This run uses the IHP SG13G2 PDK with a modified .lib file. The gates' delay, capacitance and power values were changed, so the results differ from those of the original IHP SG13G2. The other PDK files (.lef, .gds, wire RC) are unchanged.

<file path="src/rtl/seq_mul_su_pkg.sv">
// Shared definitions for the sequential signed x (un)signed multiplier.
// Latency: n/a (types, constants and elaboration helpers only).
// Backpressure: n/a.
//
// Contents: FSM state enum, digit width, digit-count helper and the
// operand-width legality check used at elaboration by the top level.

package seq_mul_su_pkg;

    typedef enum logic [1:0] {
        IDLE = 2'd0,
        BUSY = 2'd1,
        DONE = 2'd2
    } state_e;

    // The multiplier consumes one digit of this many bits per BUSY cycle.
    localparam int DIGIT_W = 4;

    // Number of digits (and BUSY cycles) for a second operand of width_u bits.
    function automatic int num_digits(input int width_u);
        return width_u / DIGIT_W;
    endfunction

    // Operand widths must be whole, non-zero numbers of digits.
    function automatic bit width_ok(input int w);
        return (w >= DIGIT_W) && ((w % DIGIT_W) == 0);
    endfunction

endpackage

</file>
<file path="src/rtl/su_digit_row.sv">
// One partial-product row: signed s times a 5-bit signed digit, combinational.
// Latency: 0 cycles (pure combinational).
// Backpressure: none; output follows inputs.
//
// Ports:
//   s     [WIDTH_S-1:0]  signed operand, two's complement
//   digit [4:0]          signed digit; bit 4 is the sign (-16 weight)
//   pp    [WIDTH_S+4:0]  signed product s * digit, two's complement
//
// The low 4 digit bits are multiplied against each 4-bit slice of s with a
// 4x4 tile. Only the top slice of s carries sign, so only its tile is a
// signed x unsigned tile; the lower slices are plain unsigned tiles. The
// digit's sign bit weighs -16, handled by subtracting s << 4 afterwards.

module su_digit_row #(
    parameter int WIDTH_S = 8
) (
    input  logic [WIDTH_S-1:0] s,
    input  logic [4:0]         digit,
    output logic [WIDTH_S+4:0] pp
);

    localparam int NS = WIDTH_S / 4;
    localparam int PW = WIDTH_S + 5;

    logic [3:0]    nib;
    logic [7:0]    tile;
    logic [PW-1:0] tile_ext;
    logic [PW-1:0] sum;

    always_comb begin
        sum      = '0;
        nib      = '0;
        tile     = '0;
        tile_ext = '0;
        for (int i = 0; i < NS; i++) begin
            nib = s[4*i +: 4];
            if (i == NS - 1) begin
                // Signed slice x unsigned digit: range -120..105, fits 8 bits.
                tile     = {{4{nib[3]}}, nib} * {4'b0000, digit[3:0]};
                tile_ext = PW'($signed(tile));
            end else begin
                tile     = {4'b0000, nib} * {4'b0000, digit[3:0]};
                tile_ext = PW'(tile);
            end
            sum = sum + (tile_ext << (4 * i));
        end
        // Sign-digit correction: bit 4 of the digit is worth -16.
        if (digit[4]) begin
            sum = sum - (PW'($signed(s)) << 4);
        end
        pp = sum;
    end

endmodule

</file>
<file path="src/rtl/seq_mul_su.sv">
// Sequential s * u multiplier, one 4-bit digit of u per cycle; u signed or unsigned by mode.
// Latency: accept in cycle t -> out_valid first high in cycle t+N+1 (N = WIDTH_U/4).
// Backpressure: single operation in flight; in_ready only in IDLE; product held while out_ready low.
//
// Ports:
//   clk, rst              clock (rising edge), synchronous active-high reset
//   in_valid / in_ready   operand handshake (s, u, mode)
//   s [WIDTH_S-1:0]       signed operand
//   u [WIDTH_U-1:0]       second operand, unsigned (mode=0) or signed (mode=1)
//   out_valid / out_ready result handshake
//   product               signed s*u, WIDTH_S+WIDTH_U bits, zero unless out_valid

module seq_mul_su #(
    parameter int WIDTH_S = 8,
    parameter int WIDTH_U = 8
) (
    input  logic                       clk,
    input  logic                       rst,
    input  logic                       in_valid,
    output logic                       in_ready,
    input  logic [WIDTH_S-1:0]         s,
    input  logic [WIDTH_U-1:0]         u,
    input  logic                       mode,
    output logic                       out_valid,
    input  logic                       out_ready,
    output logic [WIDTH_S+WIDTH_U-1:0] product
);

    import seq_mul_su_pkg::*;

    localparam int N  = num_digits(WIDTH_U);
    localparam int AW = WIDTH_S + WIDTH_U;
    localparam int PW = WIDTH_S + 5;
    localparam int KW = (N > 1) ? $clog2(N) : 1;

    if (!width_ok(WIDTH_S)) begin : g_bad_width_s
        $error("seq_mul_su: WIDTH_S must be a multiple of 4 and at least 4");
    end
    if (!width_ok(WIDTH_U)) begin : g_bad_width_u
        $error("seq_mul_su: WIDTH_U must be a multiple of 4 and at least 4");
    end

    state_e             state_q, state_d;
    logic [WIDTH_S-1:0] s_q, s_d;
    logic [WIDTH_U-1:0] u_q, u_d;
    logic               mode_q, mode_d;
    logic [AW-1:0]      acc_q, acc_d;
    logic [KW-1:0]      k_q, k_d;

    logic               last_k;
    logic [3:0]         digit_lo;
    logic [4:0]         digit;
    logic [PW-1:0]      pp;
    logic [AW-1:0]      pp_ext;
    logic [AW-1:0]      pp_shift;

    assign last_k = (k_q == KW'(N - 1));

    // Digit select by constant part-selects keeps every index in range.
    always_comb begin
        digit_lo = '0;
        for (int i = 0; i < N; i++) begin
            if (k_q == KW'(i)) begin
                digit_lo = u_q[4*i +: 4];
            end
        end
    end

    // Only the most significant digit of a signed u carries a sign bit.
    assign digit = {last_k & mode_q & u_q[WIDTH_U-1], digit_lo};

    su_digit_row #(
        .WIDTH_S (WIDTH_S)
    ) u_row (
        .s     (s_q),
        .digit (digit),
        .pp    (pp)
    );

    // Sign-extend (or, for WIDTH_U=4, truncate) the row to accumulator width.
    // Truncation is exact: the final sum always fits WIDTH_S+WIDTH_U bits.
    assign pp_ext   = AW'($signed(pp));
    assign pp_shift = pp_ext << {k_q, 2'b00};

    always_comb begin
        state_d   = state_q;
        s_d       = s_q;
        u_d       = u_q;
        mode_d    = mode_q;
        acc_d     = acc_q;
        k_d       = k_q;
        in_ready  = 1'b0;
        out_valid = 1'b0;
        product   = '0;
        case (state_q)
            IDLE: begin
                in_ready = 1'b1;
                if (in_valid) begin
                    s_d     = s;
                    u_d     = u;
                    mode_d  = mode;
                    acc_d   = '0;
                    k_d     = '0;
                    state_d = BUSY;
                end
            end
            BUSY: begin
                acc_d = acc_q + pp_shift;
                if (last_k) begin
                    k_d     = '0;
                    state_d = DONE;
                end else begin
                    k_d = k_q + KW'(1);
                end
            end
            DONE: begin
                out_valid = 1'b1;
                product   = acc_q;
                if (out_ready) begin
                    state_d = IDLE;
                end
            end
            default: begin
                state_d = IDLE;
            end
        endcase
    end

    always_ff @(posedge clk) begin
        if (rst) begin
            state_q <= IDLE;
            s_q     <= '0;
            u_q     <= '0;
            mode_q  <= 1'b0;
            acc_q   <= '0;
            k_q     <= '0;
        end else begin
            state_q <= state_d;
            s_q     <= s_d;
            u_q     <= u_d;
            mode_q  <= mode_d;
            acc_q   <= acc_d;
            k_q     <= k_d;
        end
    end

endmodule

</file>
<file path="config.mk">
export PLATFORM = ihp-sg13g2
export DESIGN_NAME = seq_mul_su
export DESIGN_NICKNAME = d
export VERILOG_FILES = /design/src/rtl/seq_mul_su_pkg.sv /design/src/rtl/su_digit_row.sv /design/src/rtl/seq_mul_su.sv
export SDC_FILE = /design/constraint.sdc
export NUM_CORES = 1
export LEC_CHECK = 0
export ABC_AREA = 1
export BUFFER_PORTS_ARGS = -buffer_cell sg13g2_buf_2
export CAP_MARGIN = 15
export CORE_AREA = 17 17 126 129
export DETAILED_ROUTE_END_ITERATION = 6
export DIE_AREA = 0 0 143 146
export HOLD_SLACK_MARGIN = 0.02
export LIB_FILES = /design/modified/sg13g2_stdcell_typ_1p20V_25C.lib
export PLACE_DENSITY = 0.79
export SETUP_SLACK_MARGIN = 0.3
export SLEW_MARGIN = 20
export SYNTH_ARGS = -nofsm -noshare
export SYNTH_HDL_FRONTEND = slang
export SYNTH_SLANG_ARGS = --single-unit
</file>
<file path="constraint.sdc">
create_clock -name clk -period 4.6 [get_ports clk]
set_input_delay 0.92 -clock clk [delete_from_list [all_inputs] [get_ports clk]]
set_output_delay 0.92 -clock clk [all_outputs]
set_load 0.02 [all_outputs]
</file>
<file path="ihp-sg13g2_excerpts/config.mk">
# Excerpt of ihp-sg13g2/config.mk
# The design's config.mk overrides what is set with ?=.
export DONT_USE_CELLS += \
sg13g2_lgcp_1 \
sg13g2_sighold \
sg13g2_slgcp_1 \
sg13g2_dfrbp_2
export MIN_ROUTING_LAYER    ?= Metal2
export MAX_ROUTING_LAYER    ?= Metal5
</file>
<file path="ihp-sg13g2_excerpts/tech.lef">
# Excerpt of ihp-sg13g2/lef/sg13g2_tech.lef
LAYER Metal2
  TYPE ROUTING ;
  DIRECTION VERTICAL ;
  PITCH 0.48 ;
  WIDTH 0.20 ;
END Metal2
LAYER Metal3
  TYPE ROUTING ;
  DIRECTION HORIZONTAL ;
  PITCH 0.42 ;
  WIDTH 0.20 ;
END Metal3
LAYER Metal4
  TYPE ROUTING ;
  DIRECTION VERTICAL ;
  PITCH 0.48 ;
  WIDTH 0.20 ;
END Metal4
LAYER Metal5
  TYPE ROUTING ;
  DIRECTION HORIZONTAL ;
  PITCH 0.42 ;
  WIDTH 0.20 ;
END Metal5
# Excerpt of ihp-sg13g2/lef/sg13g2_stdcell.lef
SITE CoreSite
  CLASS CORE ;
  SIZE 0.48 BY 3.78 ;
END CoreSite
</file>
<file path="ihp-sg13g2_excerpts/setRC.tcl">
# Excerpt of ihp-sg13g2/setRC.tcl
# Resistance in kohm and capacitance in pF, per um of wire. Final timing uses extracted values instead.
set_layer_rc -layer Metal2 -resistance 2.53519E-03 -capacitance 1.69121E-04
set_layer_rc -layer Metal3 -resistance 1.54329E-03 -capacitance 1.82832E-04
set_layer_rc -layer Metal4 -resistance 6.31424E-04 -capacitance 1.66454E-04
set_layer_rc -layer Metal5 -resistance 6.84051E-04 -capacitance 8.57431E-05
set_wire_rc -signal -resistance 2.07259E-03 -capacitance 1.73072E-04
set_wire_rc -clock -resistance 2.48603E-03 -capacitance 1.44812E-04
</file>
<file path="ihp-sg13g2_excerpts/modified/cells.lib">
/* Modified .lib (not the original IHP SG13G2 values) */
/* An excerpt, not the whole library; the values are the modified ones that the flow read. It holds,
   for a selection of cell families, the type with the most instances after synthesis (run 1). Some
   cells of the worst setup path after layout (run 1) are included. Some of that path's arcs have
   their delay table, with only the index points near the path's slews and loads. Where several
   tables fit an arc's edges, the slowest sets its delay; tables that set no delay on this path are
   left out. The other tables are samples, cut to their first index points. Everything else is left
   out. */
/* /design/modified/sg13g2_stdcell_typ_1p20V_25C.lib (modified) */
library (sg13g2_stdcell_typ_1p20V_25C) {
  delay_model : table_lookup;
  capacitive_load_unit (1,pf);
  leakage_power_unit : "1pW";
  time_unit : "1ns";
  voltage_unit : "1V";
  input_threshold_pct_fall : 50;
  input_threshold_pct_rise : 50;
  nom_voltage : 1.2;
  output_threshold_pct_fall : 50;
  output_threshold_pct_rise : 50;
  slew_lower_threshold_pct_fall : 20;
  slew_lower_threshold_pct_rise : 20;
  slew_upper_threshold_pct_fall : 80;
  slew_upper_threshold_pct_rise : 80;
  power_lut_template (POWER_7x7ds1) {
    variable_1 : input_transition_time;
    variable_2 : total_output_net_capacitance;
  }
  lu_table_template (TIMING_DELAY_7x7ds1) {
    variable_1 : input_net_transition;
    variable_2 : total_output_net_capacitance;
  }
  power_lut_template (passive_POWER_7x1ds1) {
    variable_1 : input_transition_time;
  }
  cell (sg13g2_a21oi_1) {
    area : 9.072;
    cell_leakage_power : 90.4368;
    pin (Y) {
      direction : "output";
      function : "!((A1*A2)+B1)";
      max_capacitance : 0.3;
      internal_power () {
        related_pin : "B1";
        rise_power (POWER_7x7ds1) {
          index_1 ("0.0186, 0.0966");
          index_2 ("0.001, 0.0234, 0.039");
          values ( \
            "0.00123468, 0.00148102, 0.0014583", \
            "0.00120195, 0.00134401, 0.00137045" \
          );
        }
      }
    }
    pin (A1) {
      direction : "input";
      capacitance : 0.00319476;
    }
    pin (A2) {
      direction : "input";
      capacitance : 0.00323246;
    }
    pin (B1) {
      direction : "input";
      capacitance : 0.00305099;
    }
  }
  cell (sg13g2_a21oi_2) {
    area : 14.5152;
    pin (Y) {
      direction : "output";
      function : "!((A1*A2)+B1)";
      max_capacitance : 0.6;
      timing () {
        related_pin : "A2";
        timing_sense : negative_unate;
        timing_type : combinational;
        cell_rise (TIMING_DELAY_7x7ds1) {
          index_1 ("0.0186, 0.0966");
          index_2 ("0.001, 0.0468");
          values ( \
            "0.0346769, 0.126292", \
            "0.053413, 0.148822" \
          );
        }
      }
    }
    pin (A1) {
      direction : "input";
      capacitance : 0.00616182;
    }
    pin (A2) {
      direction : "input";
      capacitance : 0.0064451;
    }
    pin (B1) {
      direction : "input";
      capacitance : 0.00597852;
    }
  }
  cell (sg13g2_and2_1) {
    area : 9.072;
    cell_leakage_power : 121.097;
    pin (X) {
      direction : "output";
      function : "(A*B)";
      max_capacitance : 0.3;
      timing () {
        related_pin : "A";
        timing_sense : positive_unate;
        timing_type : combinational;
        cell_rise (TIMING_DELAY_7x7ds1) {
          index_1 ("0.0186, 0.0966, 0.174");
          index_2 ("0.001, 0.0234, 0.039, 0.0648");
          values ( \
            "0.0457453, 0.0932066, 0.123362, 0.172786", \
            "0.0679562, 0.116089, 0.146192, 0.195724", \
            "0.0825316, 0.131235, 0.161493, 0.211031" \
          );
        }
      }
    }
    pin (A) {
      direction : "input";
      capacitance : 0.0021866;
    }
    pin (B) {
      direction : "input";
      capacitance : 0.00218106;
    }
  }
  cell (sg13g2_buf_1) {
    area : 7.2576;
    cell_leakage_power : 66.1902;
    pin (X) {
      direction : "output";
      function : "A";
      max_capacitance : 0.3;
      timing () {
        related_pin : "A";
        timing_sense : positive_unate;
        timing_type : combinational;
        cell_rise (TIMING_DELAY_7x7ds1) {
          index_1 ("0.0186, 0.0966, 0.174");
          index_2 ("0.0234, 0.039");
          values ( \
            "0.0864863, 0.119168", \
            "0.111921, 0.144656", \
            "0.128084, 0.160757" \
          );
        }
      }
    }
    pin (A) {
      direction : "input";
      capacitance : 0.00217285;
    }
  }
  cell (sg13g2_dfrbpq_1) {
    area : 48.9888;
    cell_leakage_power : 439.044;
    pin (Q) {
      direction : "output";
      function : "IQ";
      max_capacitance : 0.3;
      timing () {
        related_pin : "CLK";
        timing_sense : non_unate;
        timing_type : rising_edge;
        cell_rise (TIMING_DELAY_7x7ds1) {
          index_1 ("0.0186, 0.0966");
          index_2 ("0.001, 0.0234, 0.039");
          values ( \
            "0.165691, 0.234849, 0.280764", \
            "0.205516, 0.275284, 0.321322" \
          );
        }
      }
    }
    pin (CLK) {
      direction : "input";
      capacitance : 0.00254811;
      internal_power () {
        rise_power (passive_POWER_7x1ds1) {
          index_1 ("0.0186, 0.0966");
          values ( \
            "0.0082851, 0.00799537" \
          );
        }
      }
    }
    pin (D) {
      direction : "input";
      capacitance : 0.00130605;
    }
    pin (RESET_B) {
      direction : "input";
      capacitance : 0.00467973;
    }
    ff (IQ,IQN) {
      clear : "RESET_B'";
      clocked_on : "CLK";
      next_state : "D";
    }
  }
  cell (sg13g2_inv_1) {
    area : 5.4432;
    cell_leakage_power : 59.223;
    pin (Y) {
      direction : "output";
      function : "!(A)";
      max_capacitance : 0.3;
    }
    pin (A) {
      direction : "input";
      capacitance : 0.00229396;
    }
  }
  cell (sg13g2_inv_2) {
    area : 7.2576;
    pin (Y) {
      direction : "output";
      function : "!(A)";
      max_capacitance : 0.6;
      timing () {
        related_pin : "A";
        timing_sense : negative_unate;
        timing_type : combinational;
        cell_fall (TIMING_DELAY_7x7ds1) {
          index_1 ("0.0186, 0.0966, 0.174");
          index_2 ("0.001, 0.0468, 0.078");
          values ( \
            "0.0179949, 0.0745336, 0.110402", \
            "0.0355868, 0.121939, 0.161242", \
            "0.0446807, 0.157238, 0.203436" \
          );
        }
      }
    }
    pin (A) {
      direction : "input";
      capacitance : 0.0045399;
    }
  }
  cell (sg13g2_nand2_1) {
    area : 7.2576;
    cell_leakage_power : 90.9951;
    pin (Y) {
      direction : "output";
      function : "!(A*B)";
      max_capacitance : 0.3;
      timing () {
        related_pin : "A";
        timing_sense : negative_unate;
        timing_type : combinational;
        cell_fall (TIMING_DELAY_7x7ds1) {
          index_1 ("0.0186, 0.0966");
          index_2 ("0.001, 0.0234");
          values ( \
            "0.0355762, 0.146488", \
            "0.0624588, 0.195407" \
          );
        }
      }
    }
    pin (A) {
      direction : "input";
      capacitance : 0.00251076;
    }
    pin (B) {
      direction : "input";
      capacitance : 0.00259096;
    }
  }
  cell (sg13g2_nor2_1) {
    area : 7.2576;
    cell_leakage_power : 65.5096;
    pin (Y) {
      direction : "output";
      function : "!(A+B)";
      max_capacitance : 0.3;
      internal_power () {
        related_pin : "B";
        rise_power (POWER_7x7ds1) {
          index_1 ("0.0186, 0.0966");
          index_2 ("0.001, 0.0234, 0.039");
          values ( \
            "0.00169615, 0.0020134, 0.00201531", \
            "0.00163281, 0.00182107, 0.00184804" \
          );
        }
      }
    }
    pin (A) {
      direction : "input";
      capacitance : 0.00307109;
    }
    pin (B) {
      direction : "input";
      capacitance : 0.00294825;
    }
  }
  cell (sg13g2_nor2_2) {
    area : 10.8864;
    pin (Y) {
      direction : "output";
      function : "!(A+B)";
      max_capacitance : 0.3;
      timing () {
        related_pin : "B";
        timing_sense : negative_unate;
        timing_type : combinational;
        cell_rise (TIMING_DELAY_7x7ds1) {
          index_1 ("0.0186, 0.0966");
          index_2 ("0.001, 0.0234, 0.039");
          values ( \
            "0.0264018, 0.0844196, 0.123229", \
            "0.0438472, 0.113256, 0.152936" \
          );
        }
      }
    }
    pin (A) {
      direction : "input";
      capacitance : 0.00586135;
    }
    pin (B) {
      direction : "input";
      capacitance : 0.00566036;
    }
  }
  cell (sg13g2_o21ai_1) {
    area : 9.072;
    cell_leakage_power : 146.902;
    pin (Y) {
      direction : "output";
      function : "!((A1+A2)*B1)";
      max_capacitance : 0.3;
      timing () {
        related_pin : "A1";
        timing_sense : negative_unate;
        timing_type : combinational;
        cell_rise (TIMING_DELAY_7x7ds1) {
          index_1 ("0.0186, 0.0966");
          index_2 ("0.001, 0.0234, 0.039");
          values ( \
            "0.0768677, 0.257171, 0.380632", \
            "0.109651, 0.294437, 0.418223" \
          );
        }
      }
    }
    pin (A1) {
      direction : "input";
      capacitance : 0.00330412;
    }
    pin (A2) {
      direction : "input";
      capacitance : 0.00327379;
    }
    pin (B1) {
      direction : "input";
      capacitance : 0.00314544;
    }
  }
  cell (sg13g2_tiehi) {
    area : 7.2576;
    cell_leakage_power : 39.4849;
    pin (L_HI) {
      direction : "output";
      function : "1";
    }
  }
  cell (sg13g2_xnor2_1) {
    area : 14.5152;
    cell_leakage_power : 243.459;
    pin (Y) {
      direction : "output";
      function : "!(A^B)";
      max_capacitance : 0.3;
      timing () {
        related_pin : "B";
        timing_sense : positive_unate;
        timing_type : combinational;
        when : "A";
        cell_rise (TIMING_DELAY_7x7ds1) {
          index_1 ("0.0186, 0.0966");
          index_2 ("0.001, 0.0234");
          values ( \
            "0.0762405, 0.151084", \
            "0.112371, 0.188901" \
          );
        }
      }
    }
    pin (A) {
      direction : "input";
      capacitance : 0.00444121;
    }
    pin (B) {
      direction : "input";
      capacitance : 0.00401976;
    }
  }
}
</file>
Results with the modified .lib:
Word-level counts from Yosys, hierarchy flattened

Cells that the tools add are included.

Output and inout bits: 18
Input bits: 21
Flip-flop bits (word level): 36

Add/subtract/negate cells: 4
Bitwise operators: 2
Multipliers: 2
Mux-type cells: 14
Reduce and logical (&&, ||, !) cells: 5
Equal/unequal tests: 5
Shift-type cells: 1

Operator list:

| kind                | number |
|---|---|
| $mux 16             | 2 |
| $pmux 16 s2         | 1 |
| $add 16x16->16      | 1 |
| $shl 16x3->16       | 1 |
| $add 9x12->13       | 1 |
| $mux 13             | 1 |
| $sub 13x13->13      | 1 |
| $mul 4x4->8         | 1 |
| $mul 4x5->8         | 1 |
| $mux 2              | 3 |
| $ne 2x2->1 const B  | 3 |
| $pmux 2 s3          | 1 |
| $mux 1              | 4 |
| $mux 4              | 1 |
| $reduce_and 2->1    | 2 |
| $reduce_and 3->1    | 1 |
| $and 1x1->1         | 2 |
| $eq 2x1->1 const B  | 1 |
| $eq 2x2->1 const B  | 1 |
| $logic_not 2->1     | 1 |
| $pmux 1 s2          | 1 |
| $reduce_bool 2->1   | 1 |
| $add 1x1->1 const B | 1 |

Depth between registers and ports, before layout

Gate-level depths: netlist (run 1).

Word-level depth: 8
Mapped depth: 47
Mapped depth without buffers: 46

Cells and area by module

A second synthesis (run 1) with hierarchy kept.

Cells, all modules: 641
Area, all modules: 7099.3 um^2

Modules (own cells, without submodules):

| module       | area each (um^2) | cells each | times used |
|---|---|---|---|
| seq_mul_su   | 4443.0           | 345        | 1 |
| su_digit_row | 2656.3           | 296        | 1 |

Worst setup path before layout (run 1)

Ideal clock, no wire load.

Kind: register to register
Start: register k_q
End: register acc_q[15]
Setup time: 0.123 ns
Slack: 1.818 ns
Data required time: 4.477 ns
Cell stages (with the launch flop): 44
Period minus slack after synthesis: 2.782 ns
Arrival time: 2.659 ns
Buffers on the path: 3
Cell sequence: dfrbpq_1 buf_16 nand2_2 and2_1 buf_8 nor2_2 inv_2 nor3_2 nor2_1 nor3_2 nor2_2 xnor2_1 nor2b_2 nor2b_2 nor2b_2 nor2b_2 nor2_2 nor2b_2 [... 8 more ...] nor2b_2 nor2b_2 nor2b_2 nor2b_2 nor2b_2 nor2b_2 and2_1 buf_8 nor2_2 nor2_2 inv_2 a21oi_2 a21oi_2 nor2b_2 nor2_1 inv_2 a21oi_2 nor2b_2

Cells in the longest elaborated chain, start to end: 8
Elaborated cells on any way between the ends: 11
Those cells by class: add/sub (3); mul (2); shift (1); mux (3); bitwise (2)

Ends and longest elaborated chain:

| item                                              | line                                   | source |
|---|---|---|
| from (decl)                                       | seq_mul_su.sv:48                       | `logic [KW-1:0] k_q, k_d;` |
| from (signal assigned)                            | seq_mul_su.sv:143                      | `k_q <= k_d;` |
| $mux 4                                            | seq_mul_su.sv:63                       | `if (k_q == KW'(i)) begin` |
| $mul 4x5->8 / $mul 4x4->8 (equally long branches) | su_digit_row.sv:40, su_digit_row.sv:43 |  |
| $add 9x12->13                                     | su_digit_row.sv:46                     | `sum = sum + (tile_ext << (4 * i));` |
| $sub 13x13->13                                    | su_digit_row.sv:50                     | `sum = sum - (PW'($signed(s)) << 4);` |
| $mux 13                                           | su_digit_row.sv:49                     | `if (digit[4]) begin` |
| $shl 16x3->16 (*)                                 | seq_mul_su.sv:83                       | `assign pp_shift = pp_ext << {k_q, 2'b00};` |
| $add 16x16->16 (*)                                | seq_mul_su.sv:108                      | `acc_d = acc_q + pp_shift;` |
| $pmux 16 s2 (*)                                   | seq_mul_su.sv:95                       | `case (state_q)` |
| to (signal assigned)                              | seq_mul_su.sv:135                      | `acc_q <= '0;` |
| to (signal assigned)                              | seq_mul_su.sv:142                      | `acc_q <= acc_d;` |
| to (decl)                                         | seq_mul_su.sv:47                       | `logic [AW-1:0] acc_q, acc_d;` |

Every way passes the cells marked *; elsewhere a longest branch is shown, timed or not.
A chain may end at the register's enable or synchronous reset.

Worst setup path after layout (run 1)

Ends and elaborated chain as after synthesis.

The excerpt's cells in the synthesized netlist (run 1)

Cells by type:

| cell type        | number | area of all instances (um^2) |
|---|---|---|
| nor2_1           | 165    | 1197.5 |
| inv_1            | 79     | 430.0 |
| a21oi_1          | 57     | 517.1 |
| nor2_2           | 38     | 413.7 |
| nand2_1          | 37     | 268.5 |
| dfrbpq_1         | 36     | 1763.6 |
| xnor2_1          | 22     | 319.3 |
| and2_1           | 12     | 108.9 |
| a21oi_2          | 9      | 130.6 |
| inv_2            | 9      | 65.3 |
| buf_1            | 8      | 58.1 |
| o21ai_1          | 5      | 45.4 |
| tiehi            | 1      | 7.3 |
| other types (20) | 140    | 1623.2 |
| total            | 618    | 6948.5 |

Worst setup path after layout (run 1), arc by arc

With extracted wires. A load is pins plus wire; the timer also models wire resistance, so a delay can differ from the table's value at that load.

Kind: register to register
Launch clock arrival: 0.1570 ns

Arc by arc:

| cell type         | timing arc | edge in and out | wire delay to the input (ns) | slew at the input (ns) | fanout | load capacitance (pF) | cell delay (ns) |
|---|---|---|---|---|---|---|---|
| dfrbpq_1          | CLK -> Q   | rise -> rise    | 0.0000                       | 0.0277                 | 7      | 0.0354                | 0.2748 |
| buf_1             | A -> X     | rise -> rise    | 0.0003                       | 0.1578                 | 5      | 0.0386                | 0.1561 |
| inv_8             | A -> Y     | rise -> fall    | 0.0006                       | 0.1221                 | 4      | 0.0168                | 0.0434 |
| buf_1             | A -> X     | fall -> fall    | 0.0001                       | 0.0296                 | 8      | 0.0357                | 0.1048 |
| nand2_1           | A -> Y     | fall -> rise    | 0.0005                       | 0.0869                 | 2      | 0.0066                | 0.0730 |
| and2_1            | A -> X     | rise -> rise    | 0.0000                       | 0.0568                 | 7      | 0.0411                | 0.1380 |
| and2_1            | A -> X     | rise -> rise    | 0.0010                       | 0.1194                 | 2      | 0.0082                | 0.0877 |
| nor2_1            | B -> Y     | rise -> fall    | 0.0001                       | 0.0328                 | 1      | 0.0072                | 0.0352 |
| nor2_2            | A -> Y     | fall -> rise    | 0.0001                       | 0.0331                 | 3      | 0.0121                | 0.0659 |
| xnor2_1           | B -> Y     | rise -> rise    | 0.0000                       | 0.0567                 | 1      | 0.0041                | 0.1043 |
| nand2_1           | A -> Y     | rise -> fall    | 0.0000                       | 0.0783                 | 2      | 0.0083                | 0.0978 |
| and3_1            | A -> X     | fall -> fall    | 0.0001                       | 0.0780                 | 3      | 0.0142                | 0.0834 |
| [... 18 more ...] | --         | --              | --                           | --                     | --     | --                    | -- |
| nor2b_2           | A -> Y     | fall -> rise    | 0.0000                       | 0.0257                 | 4      | 0.0168                | 0.0680 |
| and2_1            | A -> X     | rise -> rise    | 0.0001                       | 0.0720                 | 4      | 0.0297                | 0.1208 |
| nor2_2            | B -> Y     | rise -> fall    | 0.0003                       | 0.0885                 | 1      | 0.0079                | 0.0433 |
| nor2_2            | B -> Y     | fall -> rise    | 0.0001                       | 0.0283                 | 3      | 0.0151                | 0.0660 |
| inv_2             | A -> Y     | rise -> fall    | 0.0001                       | 0.0677                 | 1      | 0.0084                | 0.0412 |
| a21oi_2           | A2 -> Y    | fall -> rise    | 0.0001                       | 0.0275                 | 4      | 0.0227                | 0.0804 |
| a21oi_2           | A1 -> Y    | rise -> fall    | 0.0003                       | 0.0799                 | 1      | 0.0087                | 0.0517 |
| nor2b_2           | A -> Y     | fall -> rise    | 0.0001                       | 0.0364                 | 2      | 0.0148                | 0.0658 |
| nor2_1            | B -> Y     | rise -> fall    | 0.0003                       | 0.0665                 | 1      | 0.0050                | 0.0398 |
| inv_2             | A -> Y     | fall -> rise    | 0.0000                       | 0.0370                 | 1      | 0.0080                | 0.0340 |
| a21oi_2           | A2 -> Y    | rise -> fall    | 0.0001                       | 0.0272                 | 1      | 0.0069                | 0.0383 |
| nor2b_2           | A -> Y     | fall -> rise    | 0.0001                       | 0.0315                 | 1      | 0.0018                | 0.0312 |

Arrival time: 3.3703 ns
Data required time: 4.6374 ns
Slack: 1.2671 ns

Results with the modified .lib:
==> out/qor.csv, run 1 <==
metric;value;unit
seqPwrFrac;48.2;%
grt_pass1_vias;3890;
diodes;0;
cts.sinks;36;
cp_max_fo;8;
worst_path_max_delay_cell;dfrbpq_1;
stdcell_count;703;
setup_viol;0;
drv_fanout;0;
grt_max_degree;9;
wl_metal4;638;µm
crit_path_end_kind;flip-flop;
grt_antenna_before_repair;0;
grt_pass1_wl;21800;µm
postSynthAreaPerCell;11.2;µm²
io_pins;39;
timing.final.crit_share;72.5;%
rsz0062_at_grt;false;
skew;8.20;ps
fp.coreArea;11900;µm²
switching_power;240;µW
power_frac_clock;21.0;%
place_inst;690;
fillers;661;
taps;0;
ant_nets;0;
clk_latency;160;ps
post-dp-hpwl;10700;µm
post-cts-setup-buffers;0;
synthCells;618;
critical_path.max_stage_delay;270;ps
initial_core_util;58.4;%
yosys_warnings;1;
worst_slack;1270;ps
dr.pass1.iters;5;
nets;722;
yosysTopAreaCellShare;25.4;%
min_to;acc_q[0]$_SDFFE_PP0P_;
wl_per_cell;18.4;µm
setup_tns;0;ps
internal-power;484;µW
stdcell_area;7590;µm²
drive_gt1_share;20.3;%
ctsHoldBuffers;0;
vdd_ir_drop_max;1.31;mV
pwr-share-comb;30.8;%
wl_metal3;5320;µm
port_buffers;38;
yosys.area.top_type;dfrbpq_1;
criticalPathCategory;reg -> reg;
synth_cell_types;33;
min_from;acc_q[0]$_SDFFE_PP0P_;
wl_metal2;7010;µm
die_h;146;µm
cts_root_buffer;buf_4;
via_count;3870;
fp.dieW;143;µm
maxCapViolCount;0;
maxSlewViolCount;0;
relSlewSlack;90.1;%
r2r_end;acc_q[15]$_SDFFE_PP0P_;
leakagePower;0.219;µW
cts_buffer_depth;2;
cpMostUsedCell;nor2b_2;
htreeDepth;3;
synthFlopType;dfrbpq_1;
yosysSeqAreaShare;25.4;%
wl;13000;µm
outcome;completed;
tightestPinTransition;248;ps
ctsResizeCount;0;
swShare;33.1;%
p_per_area;95.5;nW/µm²
cts_buffers;9;
syn_area;6950;µm²
holdPathStages;2;
place_area;7420;µm²
post-place-ws;1320;ps
remaining_drc_errors;0;
highest_layer;Metal4;
routed_via_density;5.50;
period_minus_slack;3330;ps
synthTopCellsByArea;dfrbpq_1, nor2_1, a21oi_1, inv_1, nor2_2;
ys_ff_latch;36;
grt_use_total;8.82;%
drt_iter0_markers;341;
clock.fmax;0.300;GHz
required;4640;ps
cp.arrival;3370;ps
fin_hold_ws;299;ps
cts_tree;built;
hp-class;reg -> reg;
rr_worst_depth;41;
timing_hold_violations_final;0;
clkTransAtPathRegs;30;ps
dieArea;20900;µm²
regToRegStartpoint;k_q$_SDFFE_PP0P_;
placementRows;29;
gp_congestion;0.498;
areaGrowthSynthToFinish;9.22;%
r2r_setup_slack;1270;ps
cp-start-kind;flip-flop;
grt_overflow;0;
-- cell families after synthesis --
group	count (synthesis)	synth area share, %
XOR/XNOR	32	6.68
flip-flops	36	25.4
AND/OR/NAND/NOR	351	43.6
AO/OA/AOI/OAI	91	13.3
other	1	0.104
buffers and inverters	107	11.0
-- metrics by stage --
step	power, µW	utilization (%)
3_3_place_gp	563	62.4
3_5_place_dp	572	62.4
6_report	725	63.8
5_1_grt	776	63.8
2_1_floorplan	529	-
4_1_cts	729	63.8
-- power by group through the flow --
stage | clock network, µW | logic (µW) | registers [µW]
6_report | 152 | 223 | 350
5_1_grt | 171 | 254 | 351
4_1_cts | 159 | 221 | 350
3_5_place_dp | 0 | 219 | 352
3_3_place_gp | 0 | 211 | 352
2_1_floorplan | 0 | 181 | 348
-- worst max-delay path by stage --
stage | start | to | slack [ps] | cells past startpoint
final | k_q$_SDFFE_PP0P_ | acc_q[15]$_SDFFE_PP0P_ | 1270 | 41
after global routing | k_q$_SDFFE_PP0P_ | acc_q[15]$_SDFFE_PP0P_ | 940 | 42
after CTS | k_q$_SDFFE_PP0P_ | acc_q[15]$_SDFFE_PP0P_ | 1310 | 41
after detailed placement | k_q$_SDFFE_PP0P_ | acc_q[15]$_SDFFE_PP0P_ | 1320 | 41
after global placement | k_q$_SDFFE_PP0P_ | acc_q[15]$_SDFFE_PP0P_ | 1500 | 42
after floorplan | k_q$_SDFFE_PP0P_ | acc_q[15]$_SDFFE_PP0P_ | 1820 | 43
-- registers in the layout, indices dropped and copies added, names as in the netlist --
name and count:
k_q 1, s_q 8, u_q 8, mode_q 1, state_q 2, acc_q 16
-- metal layers --
layer   GRT usage (%)  vias up
Metal5              0        -
Metal4          0.194        0
Metal3           13.2      117
Metal2           22.8     1658
Metal1              -     2095
-- cells in the mapped netlist, drive strengths merged, types with 2 or more instances --
cell and number:
a21oi 66, a221oi 3, a22oi 17, and2 15, and3 2, buf 16
dfrbpq 36, inv 90, nand2 46, nand2b 5, nor2 203, nor2b 32
nor3 46, o21ai 5, xnor2 22, xor2 10
-- final cells by class --
type                    count  area (µm²)  area share [%]
multi-input cells         474        4410            58.1
flip-flops and latches     36        1760            23.2
inverters                  90         524            6.91
tie cells                  36         261            3.44
clock buffers              13         167            2.20
repair buffers             54         461            6.07
-- layout by cell type, fill, tap and decap left out, drive strengths merged --
cell type | synthesis | layout
a21oi | 66 | 66
a221oi | 3 | 3
a22oi | 17 | 17
and2 | 15 | 15
and3 | 2 | 2
buf | 16 | 67
dfrbpq | 36 | 36
inv | 90 | 90
nand2 | 46 | 46
nand2b | 5 | 5
nand3 | 1 | 1
nor2 | 203 | 203
nor2b | 32 | 32
nor3 | 46 | 46
nor4 | 1 | 1
o21ai | 5 | 5
tiehi | 1 | 36
xnor2 | 22 | 22
xor2 | 10 | 10
-- critical path, delay by kind of cell (launching register included) --
family                    cells  cell delay [ps]
AOI/OAI and AO/OA             4              250
xor gates and xnor gates      2              280
buffers and inverters         6              410
DFF                           1              270
and+or+nand+nor              29             1980
No activity file was read; power rests on OpenSTA's default activity.
==> inputs of run 2 (changes only) <==
==> constraint.sdc (replaced) <==
create_clock -name clk -period 3.2 [get_ports clk]
set_input_delay 0.64 -clock clk [delete_from_list [all_inputs] [get_ports clk]]
set_output_delay 0.64 -clock clk [all_outputs]
set_load 0.02 [all_outputs]
Results with the modified .lib:
==> run 2 against run 1 <==
Combinational power grew 66%. Total power up 50%. Sequential share of layout area fell by 1.7 points. Non-clock buffer count is 55 higher. Sequential power up 44%. Hold slack got worse by 0.68 ps. Sequential cell count stayed put. Wire length rose by 9.2%. Utilization is 5.1 points higher. Critical endpoint is now acc_q[14]$_SDFFE_PP0P_. Largest cell class unchanged.
==> out/qor.csv, run 2 (same netlist as run 1, synthesis figures left out) <==
metric;value;unit
clock.fmax;0.332;GHz
grt_pass1_vias;4037;
cp_max_fo;7;
via_count;4187;
drive_gt1_share;25.6;%
drv_fanout;0;
highest_layer;Metal5;
internal-power;720;µW
crit_family;simple AND/OR/NAND/NOR gates;
rsz0062_at_grt;true;
wl_metal2;7730;µm
switching_power;368;µW
regToRegStartpoint;k_q$_SDFFE_PP0P_;
grt_use_total;9.30;%
remaining_drc_errors;0;
fin_hold_ws;298;ps
largest_reg_flops;16;
min_to;acc_q[11]$_SDFFE_PP0P_;
setup_viol;0;
areaGrowthSynthToFinish;17.9;%
ant_nets;0;
grt_pass1_wl;23200;µm
taps;0;
leakagePower;0.197;µW
wl_metal4;810;µm
relSlewSlack;89.7;%
gp_congestion;0.499;
crit_path_end_kind;flip-flop;
required;3230;ps
worst_path_max_delay_cell;dfrbpq_2;
seqPwrFrac;46.3;%
timing.final.crit_share;94.2;%
wl;14100;µm
dieArea;20900;µm²
rr_worst_depth;45;
clkTransAtPathRegs;30;ps
r2r_end;acc_q[14]$_SDFFE_PP0P_;
cts.sinks;36;
port_buffers;38;
grt_antenna_before_repair;0;
drt_iter0_markers;347;
initial_core_util;58.4;%
vdd_ir_drop_max;1.94;mV
mostFrequentLayoutCell;nor2_1;
period_minus_slack;3020;ps
swShare;33.8;%
maxCapViolCount;0;
cpMostUsedCell;nor2_2;
largest-register;acc_q;
final_cell_mix;nor2_1, inv_1, buf_1, nor2_2, a21oi_1;
criticalPathCategory;reg -> reg;
die_h;146;µm
nets;777;
timing_hold_violations_final;0;
cp-start-kind;flip-flop;
diodes;0;
cts_root_buffer;buf_4;
grt_max_degree;9;
maxSlewViolCount;0;
dr.pass1.iters;4;
r2r_setup_slack;180;ps
power_frac_clock;19.7;%
fp.coreArea;11900;µm²
cts_buffers;9;
fp.dieW;143;µm
skew;5.66;ps
cp-startpoint;k_q$_SDFFE_PP0P_;
grt_overflow;0;
clk_latency;160;ps
hp-class;reg -> reg;
p_per_area;133;nW/µm²
wl_per_cell;18.7;µm
critical_path.max_stage_delay;250;ps
routed_via_density;5.52;
cts_buffer_depth;2;
htreeDepth;3;
io_pins;39;
setup_tns;0;ps
cts_tree;built;
wl_metal3;5590;µm
pwr-share-comb;34.1;%
min_from;acc_q[11]$_SDFFE_PP0P_;
holdPathStages;2;
cp.arrival;3050;ps
post-dp-hpwl;10700;µm
cp_num_buf_inv;9;
outcome;completed;
tightestPinTransition;258;ps
top_regs;acc_q x16, s_q x8, u_q x8;
placementRows;29;
-- run 2: cell count changes in the layout (fill, tap and decap cells not counted), sizes merged --
cell / change
buf: +55
-- run 2: final cells by class --
class                      count  area [µm²]
clock buffer                  13         167
fill                         624        3700
inverter                      90         528
multi-input combinational    474        4600
sequential                    36        1770
tie                           36         261
timing repair buffer         109         873
-- run 2: timing repair --
action                     4_1_cts  5_1_grt
gates resized for setup         31       20
setup buffers                   47        7
cloned                           0        0
hold buffers                     0        0
setup endpoints to repair        5        6
pin swaps                       27       14
-- run 2: power by group through the flow --
stage	sequential, µW	clock (µW)	combinational, µW
floorplan	500	0	261
global placement	506	0	305
detailed placement	507	0	317
CTS	503	220	346
global route	506	237	415
finish	503	214	371
-- run 2: stage by stage --
| step | setup WS [ps] | total power (µW) | instance area, µm² | std cells | util, % |
|---|---|---|---|---|---|
| finish | 185 | 1090 | 8190 | 758 | 68.9 |
| global route | -76.4 | 1160 | 8190 | 758 | 68.9 |
| CTS | 302 | 1070 | 8060 | 751 | 67.7 |
| detailed placement | 35.8 | 824 | 7430 | 691 | 62.5 |
| global placement | 150 | 811 | 7430 | 691 | 62.5 |
| floorplan | 418 | 761 | 7200 | 653 | - |
-- run 2: worst reg2reg max path: cells and delay by family, from the launching register on --
kind                   cells  stage delay, ps
AO/OA/AOI/OAI              8             470
AND/OR/NAND/NOR           28            1690
buffers and inverters      9             460
flip-flops                 1             250
-- run 2: per-layer routing --
metal | track usage (%) | vias up
Metal1 | - | 2207
Metal2 | 24.4 | 1827
Metal5 | 0 | -
Metal4 | 0.409 | 3
Metal3 | 13.5 | 150
-- run 2: worst max path at each step --
stage,endpoint,depth (start not counted)
5_1_grt,acc_q[15]$_SDFFE_PP0P_,45
6_report,acc_q[14]$_SDFFE_PP0P_,45
2_1_floorplan,acc_q[15]$_SDFFE_PP0P_,43
3_5_place_dp,acc_q[15]$_SDFFE_PP0P_,40
4_1_cts,acc_q[15]$_SDFFE_PP0P_,42
3_3_place_gp,acc_q[15]$_SDFFE_PP0P_,40
